$ cat src/rtl/dmem_port_arbiter.sv
// Arbitrates the single-port data SRAM between the CPU MEM stage (priority) and the host port.
// Define DMEM_ARB_PERF_EN to add saturating stall / forced-host-grant counters.
module dmem_port_arbiter #(
    parameter int ADDR_W    = 10,
    parameter int DATA_W    = 32,
    parameter int MAX_BURST = 4
) (
    input  logic              clk_i,
    input  logic              arst_n_i,
    // Handshakes: a requester asserts req with stable wen/addr/wdata and keeps it until
    // accepted; cpu accepted when req & ~cpu_stall, host when host_gnt (both same-cycle).
    // Read data returns exactly one cycle after acceptance as an rvalid pulse.
    input  logic              cpu_req_i,
    input  logic              cpu_wen_i,
    input  logic [ADDR_W-1:0] cpu_addr_i,
    input  logic [DATA_W-1:0] cpu_wdata_i,
    output logic              cpu_stall_o,
    output logic              cpu_rvalid_o,
    output logic [DATA_W-1:0] cpu_rdata_o,
    input  logic              host_req_i,
    input  logic              host_wen_i,
    input  logic [ADDR_W-1:0] host_addr_i,
    input  logic [DATA_W-1:0] host_wdata_i,
    output logic              host_gnt_o,
    output logic              host_rvalid_o,
    output logic [DATA_W-1:0] host_rdata_o,
    output logic [ADDR_W-1:0] mem_addr_o,
    output logic              mem_wen_o,
    output logic              mem_ren_o,
    output logic [DATA_W-1:0] mem_wdata_o,
    input  logic [DATA_W-1:0] mem_rdata_i,
`ifdef DMEM_ARB_PERF_EN
    output logic [31:0]       cpu_stall_cycles_o,
    output logic [31:0]       host_force_cnt_o,
`endif
    output logic              dbg_state_o
);

    localparam int CNT_W = $clog2(MAX_BURST + 1);
    localparam logic [CNT_W-1:0] BURST_LIMIT = CNT_W'(MAX_BURST);

    typedef enum logic {
        CPU_PRI    = 1'b0,
        HOST_FORCE = 1'b1
    } state_t;

    state_t           state_q, state_d;
    logic [CNT_W-1:0] burst_q, burst_d;
    logic             rd_pend_q, rd_pend_d;
    logic             rd_own_q, rd_own_d;
    logic             cpu_gnt;
    logic             host_gnt;
    logic [CNT_W-1:0] burst_inc;

    // State register
    always_ff @(posedge clk_i) begin
        if (!arst_n_i) begin
            state_q   <= CPU_PRI;
            burst_q   <= '0;
            rd_pend_q <= 1'b0;
            rd_own_q  <= 1'b0;
        end else begin
            state_q   <= state_d;
            burst_q   <= burst_d;
            rd_pend_q <= rd_pend_d;
            rd_own_q  <= rd_own_d;
        end
    end

    assign burst_inc = burst_q + CNT_W'(1);

    // Next-state logic
    always_comb begin
        state_d   = state_q;
        burst_d   = burst_q;
        rd_pend_d = mem_ren_o;
        rd_own_d  = host_gnt;
        case (state_q)
            CPU_PRI: begin
                if (!host_req_i) begin
                    burst_d = '0;
                end else if (cpu_gnt) begin
                    burst_d = burst_inc;
                    if (burst_inc == BURST_LIMIT) begin
                        state_d = HOST_FORCE;
                    end
                end else if (host_gnt) begin
                    burst_d = '0;
                end
            end
            HOST_FORCE: begin
                if (host_gnt || !host_req_i) begin
                    state_d = CPU_PRI;
                    burst_d = '0;
                end
            end
            default: begin
                state_d = CPU_PRI;
                burst_d = '0;
            end
        endcase
    end

    // Output logic: grants, SRAM mux and read-return steering; reset blocks every grant
    always_comb begin
        host_gnt      = arst_n_i & host_req_i & (~cpu_req_i | (state_q == HOST_FORCE));
        cpu_gnt       = arst_n_i & cpu_req_i & ~host_gnt;
        cpu_stall_o   = cpu_req_i & ~cpu_gnt;
        host_gnt_o    = host_gnt;
        mem_addr_o    = '0;
        mem_wdata_o   = '0;
        mem_wen_o     = 1'b0;
        mem_ren_o     = 1'b0;
        if (host_gnt) begin
            mem_addr_o  = host_addr_i;
            mem_wdata_o = host_wdata_i;
            mem_wen_o   = host_wen_i;
            mem_ren_o   = ~host_wen_i;
        end else if (cpu_gnt) begin
            mem_addr_o  = cpu_addr_i;
            mem_wdata_o = cpu_wdata_i;
            mem_wen_o   = cpu_wen_i;
            mem_ren_o   = ~cpu_wen_i;
        end
        cpu_rvalid_o  = arst_n_i & rd_pend_q & ~rd_own_q;
        host_rvalid_o = arst_n_i & rd_pend_q & rd_own_q;
        cpu_rdata_o   = cpu_rvalid_o ? mem_rdata_i : '0;
        host_rdata_o  = host_rvalid_o ? mem_rdata_i : '0;
        dbg_state_o   = state_q;
    end

`ifdef DMEM_ARB_PERF_EN
    logic [31:0] stall_cycles_q;
    logic [31:0] force_cnt_q;

    always_ff @(posedge clk_i) begin
        if (!arst_n_i) begin
            stall_cycles_q <= '0;
            force_cnt_q    <= '0;
        end else begin
            if (cpu_stall_o && (stall_cycles_q != 32'hFFFF_FFFF)) begin
                stall_cycles_q <= stall_cycles_q + 32'd1;
            end
            if (host_gnt && (state_q == HOST_FORCE) && (force_cnt_q != 32'hFFFF_FFFF)) begin
                force_cnt_q <= force_cnt_q + 32'd1;
            end
        end
    end

    assign cpu_stall_cycles_o = stall_cycles_q;
    assign host_force_cnt_o   = force_cnt_q;
`endif

endmodule

$ cat config.mk
export PLATFORM = ihp-sg13g2
export DESIGN_NAME = dmem_port_arbiter
export DESIGN_NICKNAME = d
export VERILOG_FILES = /design/src/rtl/dmem_port_arbiter.sv
export SDC_FILE = /design/constraint.sdc
export NUM_CORES = 1
export LEC_CHECK = 0
export ABC_AREA = 1
export BUFFER_PORTS_ARGS = -buffer_cell sg13g2_buf_2
export CAP_MARGIN = 20
export CELL_PAD_IN_SITES_DETAIL_PLACEMENT = 1
export CELL_PAD_IN_SITES_GLOBAL_PLACEMENT = 2
export CORE_ASPECT_RATIO = 0.75
export CORE_MARGIN = 20
export CORE_UTILIZATION = 17
export CTS_CLUSTER_DIAMETER = 120
export DETAILED_ROUTE_END_ITERATION = 10
export PLACE_DENSITY_LB_ADDON = 0.08
export SKIP_CTS_REPAIR_TIMING = 1
export SLEW_MARGIN = 20
export SYNTH_ARGS = -nofsm -noshare
export SYNTH_HDL_FRONTEND = slang
export SYNTH_SLANG_ARGS = --single-unit
$ cat constraint.sdc
create_clock -name clk_i -period 1.4 [get_ports clk_i]
set_clock_uncertainty 0.15 [all_clocks]
set_input_delay 0.07 -clock clk_i [delete_from_list [all_inputs] [get_ports clk_i]]
set_output_delay 0.07 -clock clk_i [all_outputs]
set_load 0.05 [all_outputs]
Yosys cells after proc, flatten, opt, wreduce, memory -nomap -nowiden
Cells that the tools add are included.
{ "op_classes": {"n_mux": 20, "n_reduce_logical": 3, "eq_ne": 3, "n_bitwise": 16, "n_addsub": 1} }
{ "ops": {"columns": ["cell", "n"], "rows": [
  ["$mux 32", 4],
  ["$mux 10", 2],
  ["$mux 3", 4],
  ["$and 1x1->1", 8],
  ["$mux 1", 8],
  ["$not 1->1", 7],
  ["$pmux 3 s2", 1],
  ["$ne 4x4->1 const B", 1],
  ["$add 3x1->3 const B", 1],
  ["$eq 3x3->1 const B", 1],
  ["$ne 2x1->1 const B", 1],
  ["$pmux 1 s2", 1],
  ["$reduce_and 2->1", 1],
  ["$logic_not 1->1", 1],
  ["$logic_or 1x1->1", 1],
  ["$or 1x1->1", 1]
]} }
{ "totals": {"wordCells": 47, "in_bits": 122, "ff_bits": 6, "output_inout_bits": 113} }

Longest topological paths before layout
Gate-level depths: netlist (run 1).
{ "logic_depth": {"word_depth": 8, "ltp_mapped": 7, "depth_no_buf": 5} }

Least setup slack after synthesis (run 1)
No wires, ideal clock.
{ "synth_timing": {"path_kind": "reg-to-output", "startpoint": "register state_q (netlist: dbg_state_o)", "endpoint": "output port cpu_stall_o", "setup_slack_ns": 0.174, "t_required_ns": 1.180, "arrival_ns": 1.006, "path_stages_with_launch": 7, "cell_sequence": "dfrbpq_1 -> inv_4 -> nand2_1 -> nand2_2 -> buf_8 -> buf_16 -> a21oi_1"} }
{ "synth_via": {"elab_chain_len": 6} }
{ "synth_rtl": {"columns": ["element", "line_no", "text"], "rows": [
  ["from (decl)", "47", "state_t state_q, state_d;"],
  ["from (signal assigned)", "63", "state_q <= state_d;"],
  ["$or 1x1->1", "106", "host_gnt = arst_n_i & host_req_i & (~cpu_req_i | (state_q == HOST_FORCE));"],
  ["$and 1x1->1", "106", null],
  ["$not 1->1", "107", "cpu_gnt = arst_n_i & cpu_req_i & ~host_gnt;"],
  ["$and 1x1->1", "107", null],
  ["$not 1->1", "108", "cpu_stall_o = cpu_req_i & ~cpu_gnt;"],
  ["$and 1x1->1", "108", null],
  ["to (decl)", "17", "output logic cpu_stall_o,"]
]} }
No other way between the ends.

Final worst setup path (run 1)
{ "layout_timing": {"startpoint": "register state_q (netlist: dbg_state_o)", "endpoint": "output port mem_wdata_o[23]"} }
{ "layout_via": {"elab_chain_len": 6} }
{ "layout_rtl": {"columns": ["element", "line_no", "text"], "rows": [
  ["$or 1x1->1 *", "106", null],
  ["$and 1x1->1 *", "106", null],
  ["$not 1->1", "107", null],
  ["$and 1x1->1", "107", null],
  ["$mux 32", "119", "end else if (cpu_gnt) begin"],
  ["$mux 32 *", "114", "if (host_gnt) begin"],
  ["to (decl)", "30", "output logic [DATA_W-1:0] mem_wdata_o,"]
]} }
Mark *: on every way between the ends. The rest lies on a longest branch, timed or not.

==> flow_summary.ini, run 1 <==
[hold_path]
min_path_type = input pin to flop
worstHoldStart = host_req_i
holdPathStages = 3

[power]
clockPowerShare_pct = 21.5
internal-power_uw = 584
p_per_area_nw_per_um2 = 192
swShare_pct = 38.8
combinationalPowerShare_pct = 53.5
ir_drop_v = 0.00282
p_leak_uw = 0.690
sequentialPowerShare_pct = 25.0
netSwitchingPower_uw = 370

[outcome]
status = complete, no violations

[drt]
routed_via_density = 4.73
post_drt_wl_per_cell_um = 28.0
route.antenna.remaining_nets = 0
drtPass1Iterations = 4
vias = 2571
drc = 0
wirelength_mm = 15.3
dr.first_iter.drc_count = 48

[setup_path]
end_kind = output pin
critical-path-slowest-cell = dfrbpq_1
cp-start-kind = flop
cp.required_ns = 1.18
crit_cells = 8
cpLargestDelayFamily = buffers and inverters
crit_end = mem_wdata_o[23]
r2r_setup_slack_ns = 0.49
crit_chain = inv_4, a21oi_2, buf_8, buf_8, buf_1, nand2_1, nand2_1, buf_2
path_buf_inv = 5
arrival_ns = 1.10
crit_type = flop to output pin
critPathLaunch = dbg_state_o
ff2ff_path_depth = 5
cp_max_fo = 8
r2r_start = dbg_state_o
r2r-end = burst_q[2]
slowest_delay_ns = 0.21

[synth]
syn_inst = 288
synth_comb_area_leader = simple AND/OR/NAND/NOR gates
synth_mux_area_share_pct = 0
synthSimpleGateAreaFrac_pct = 61.8
yosysWarnings = 1
synth_xor_area_share_pct = 0
ys_ff_latch = 6
ys_types = 20
avgSynthCellArea_um2 = 10.1
syn_area_um2 = 2900
synth_compound_gate_area_share_pct = 1.13
ys_seq_area_share_pct = 10.1

[timing]
whs_ns = 0.00217
min_period_ns = 1.32
setup_violations = 0
rsz0062_at_grt = no
slew_violations = 0
final.period_utilization_pct = 94.0
final-hold-violation-count = 0
max_slew.worst_pin.slew_ns = 0.240
drv_fanout = 0
timing.fmax_mhz = 760
slew_headroom_pct = 90.4

[cts]
clock_latency_ns = 0.12
cts_buffers = 3
cts_sinks = 6
h-tree-depth = 1
cts_tree = built
cts_buffer_depth = 2
root_buffer = buf_8
path_clk_slew_ns = 0.02

[grt]
metal2_usage_pct = 16.2
antenna_found_initial = 0
grt_pass1_wl_mm = 21.8
grt_max_degree = 9
grt_util_metal3_pct = 10.9
busiest_layer = Metal2
grtUsagemetal4_pct = 0
grt.total_usage_pct = 6.64
grt-ovfl-total = 0
grt_pass1_vias = 2822

[placement]
port_buffers = 234
place_area_um2 = 4890
dp_cells = 539
place_congestion = 0.601
dp_hpwl_mm = 14.0

[floorplan]
n_tap_cell = 0
core_um2 = 16500
design.die.area_um2 = 29200
die_y_um = 153
start_util_pct = 17.6
num_rows = 29
io_pins = 235
die_w_um = 191

[final_layout]
layoutNonFillerInstCount = 544
synthToLayoutAreaGrowth_pct = 71.5
post-route-util_pct = 30.2
n_antenna_cell = 0
drive_gt1_share_pct = 50.7
fillers = 1383
multi_input_area_um2 = 1830
nets = 668
regArea_um2 = 294
stdcell_area_um2 = 4980

[flow_run]
cap_violations = 0
==> cells in the mapped netlist, drive strengths merged <==
cell type	count	area, µm²
a21oi	3	32.7
buf	26	535
dfrbpq	6	294
inv	41	240
nand2	94	693
nand2b	1	9.07
nand3	1	9.07
nand3b	1	12.7
nand4	44	479
nor2	69	581
nor3	1	9.07
tiehi	1	7.26
==> per-layer routing <==
metal | share of wire [%] | routed length, µm
Metal3 | 45 | 6850
Metal2 | 55 | 8390
Metal4 | 0.14 | 21
Metal5 | 0 | 0
==> worst reg2reg max path, delay by kind of cell (launching register included) <==
family,cells,stage delay (ns)
flops,1,0.20
buf+inv,1,0.04
simple gates,4,0.40
==> through the flow <==
step	power (µW)	TNS, ns	worst slack (ns)
after floorplan	555	0	0.174
after global placement	748	0	0.181
after detailed placement	753	0	0.0325
after CTS	963	-0.633	-0.0853
after global routing	1010	0	0.00464
final	954	0	0.0839
==> power groups by stage <==
stage	Combinational [µW]	Clock (µW)	Sequential, µW
6_report	510	205	239
5_1_grt	547	219	239
4_1_cts	514	210	239
3_5_place_dp	513	0	240
3_3_place_gp	508	0	240
2_1_floorplan	315	0	240
==> placed cells by master (no fill, tap or decap), drive strengths merged <==
master and count:
nand2 94, nor2 69, nand2b 1, nand3b 1, nand3 1, buf 277
nand4 44, tiehi 6, nor3 1, inv 41, dfrbpq 6, a21oi 3
==> worst min path at each step <==
stage / slack (ns) / end
global route: 0.02 / rd_own_q
CTS: 0.005 / rd_own_q
global placement: 0.11 / burst_q[0]
floorplan: 0.01 / rd_own_q
finish: 0.002 / rd_own_q
detailed placement: 0.11 / burst_q[0]
==> registers in the layout (all words and copies together), names as in the netlist <==
signal	cells
burst_q	3
dbg_state_o	1
rd_own_q	1
rd_pend_q	1
==> logic make-up after synthesis <==
group,count (synthesis)
buf+inv,67
flops,6
simple gates,211
compound gates,3
other cells,1
==> final cells by class <==
class	instances	share of cell area [%]
Timing Repair Buffer	274	50.3
Multi-Input combinational cell	214	36.7
Tie cell	6	0.875
Inverter	41	4.81
Sequential cell	6	5.91
Clock buffer	3	1.42
No activity file was read; power rests on OpenSTA's default activity.
==> run 2, diff against run 1 <==
--- a/config.mk
+++ b/config.mk
@@ -11,7 +11,6 @@
 export CELL_PAD_IN_SITES_DETAIL_PLACEMENT = 1
 export CELL_PAD_IN_SITES_GLOBAL_PLACEMENT = 2
 export CORE_ASPECT_RATIO = 0.75
-export CORE_MARGIN = 20
 export CORE_UTILIZATION = 17
 export CTS_CLUSTER_DIAMETER = 120
 export DETAILED_ROUTE_END_ITERATION = 10
==> run 2 against run 1 <==
Effect of this change: the run now ends with hold timing unresolved; clock power is essentially flat; global-route usage shrank 0.17 points; utilization rose by 0.21 points; wire length shrank 6.1%; design area increased by 0.69%; non-clock buffer count up 3; count of clock-buffer cells in the layout unchanged; cell count rose by 0.55%; critical endpoint is now mem_wdata_o[20]; largest cell class unchanged.
==> flow_summary.ini, run 2 (synthesized netlist as in run 1, its figures left out) <==
[final_layout]
layoutNonFillerInstCount = 547
fillers = 1403
nets = 671
largest_reg_flops = 3
synthToLayoutAreaGrowth_pct = 72.7
drive_gt1_share_pct = 50.5
final_common_cell = buf_2
top_register = burst_q
final_cell_mix = 235 x buf_2, 91 x nand2_1, 47 x nor2_1
post-route-util_pct = 30.4
n_antenna_cell = 0

[timing]
final-hold-violation-count = 1
final.period_utilization_pct = 92.3
whs_ns = -0.00126
timing.fmax_mhz = 774
slew_violations = 0
slew_headroom_pct = 90.2
setup_violations = 0
min_period_ns = 1.29
drv_fanout = 0
max_slew.worst_pin.slew_ns = 0.246

[drt]
post_drt_wl_per_cell_um = 26.2
dr.first_iter.drc_count = 109
route.antenna.remaining_nets = 0
routed_via_density = 4.61
drtPass1Iterations = 4
wirelength_mm = 14.3
drc = 0
vias = 2522

[grt]
grt.total_usage_pct = 6.48
grt_pass1_wl_mm = 20.2
grt_pass1_vias = 2754
antenna_found_initial = 0
grt-ovfl-total = 0
grt_max_degree = 9

[cts]
cts_buffers = 3
path_clk_slew_ns = 0.02
cts_buffer_depth = 2
cts_tree = built
cts_sinks = 6
h-tree-depth = 1
clock_latency_ns = 0.12
root_buffer = buf_8

[floorplan]
design.die.area_um2 = 27500
num_rows = 29
start_util_pct = 17.6
die_y_um = 148
core_um2 = 16500
io_pins = 235
n_tap_cell = 0
die_w_um = 186

[setup_path]
crit_type = flop to output pin
arrival_ns = 1.07
critical-path-slowest-cell = dfrbpq_1
cpLargestDelayFamily = buffers and inverters
slowest_delay_ns = 0.19
cp-start-kind = flop
cp_max_fo = 8
cp.required_ns = 1.18
crit_chain = inv_4, nand2_1, nand2_2, buf_4, buf_4, nand4_1, nand2_1, buf_2
path_buf_inv = 4
end_kind = output pin

[placement]
place_congestion = 0.591
dp_hpwl_mm = 13.1
port_buffers = 234
dp_cells = 541

[power]
p_per_area_nw_per_um2 = 191
ir_drop_v = 0.00221
p_leak_uw = 0.684

[hold_path]
min_path_type = input pin to flop

[flow_run]
cap_violations = 0

[outcome]
status = complete, but fails checks
violations = hold timing
run 2: cell count changes in the layout (fill, tap and decap cells not counted), sizes merged:
| cell | delta |
|---|---|
| buf | +2 |
| dlygate4sd3 | +1 |
run 2: cell type report:
class | instances | area (µm²) | share of cell area, %
Sequential cell | 6 | 294 | 5.87
Timing Repair Buffer | 277 | 2540 | 50.7
Multi-Input combinational cell | 214 | 1830 | 36.4
Inverter | 41 | 240 | 4.78
Tie cell | 6 | 43.5 | 0.869
Clock buffer | 3 | 70.8 | 1.41
run 2: worst paths after layout:
kind | startpoint | slack, ns | to | cells past startpoint
worst min register to register | burst_q[0] | 0.11 | burst_q[0] | 1
worst max-delay path | dbg_state_o | 0.11 | mem_wdata_o[20] | 8
worst min-delay path | cpu_req_i | -0.001 | rd_own_q | 2
worst max register to register | dbg_state_o | 0.37 | rd_pend_q | 5
run 2: power breakdown:
part	internal (µW)	total, µW	switching [µW]
Combinational	193	510	317
Sequential	237	239	1.38
Clock	157	207	50.0
Total	587	956	368
run 2: stage by stage:
step	setup TNS (ns)	worst slack, ns	power (µW)	area, µm²
5_1_grt	-0.0316	-0.00835	1010	5010
3_3_place_gp	0	0.212	746	4880
2_1_floorplan	0	0.174	555	2940
3_5_place_dp	0	0.205	749	4880
4_1_cts	0	0.0776	960	4960
6_report	0	0.108	956	5010
run 2: worst reg2reg max path, stage delays in order, from the launching register on:
cell	delay [ns]
dfrbpq_1	0.21
inv_4	0.04
a21oi_2	0.15
buf_1	0.20
nand2b_1	0.11
nand2_1	0.05
run 2: metal layers:
| layer | GRT usage [%] | vias to the layer above | routed length [µm] |
|---|---|---|---|
| Metal1 | - | 1415 | - |
| Metal2 | 16.1 | 1103 | 8080 |
| Metal3 | 10.4 | 4 | 6230 |
| Metal4 | 0 | 0 | 15 |
| Metal5 | 0 | - | 0 |
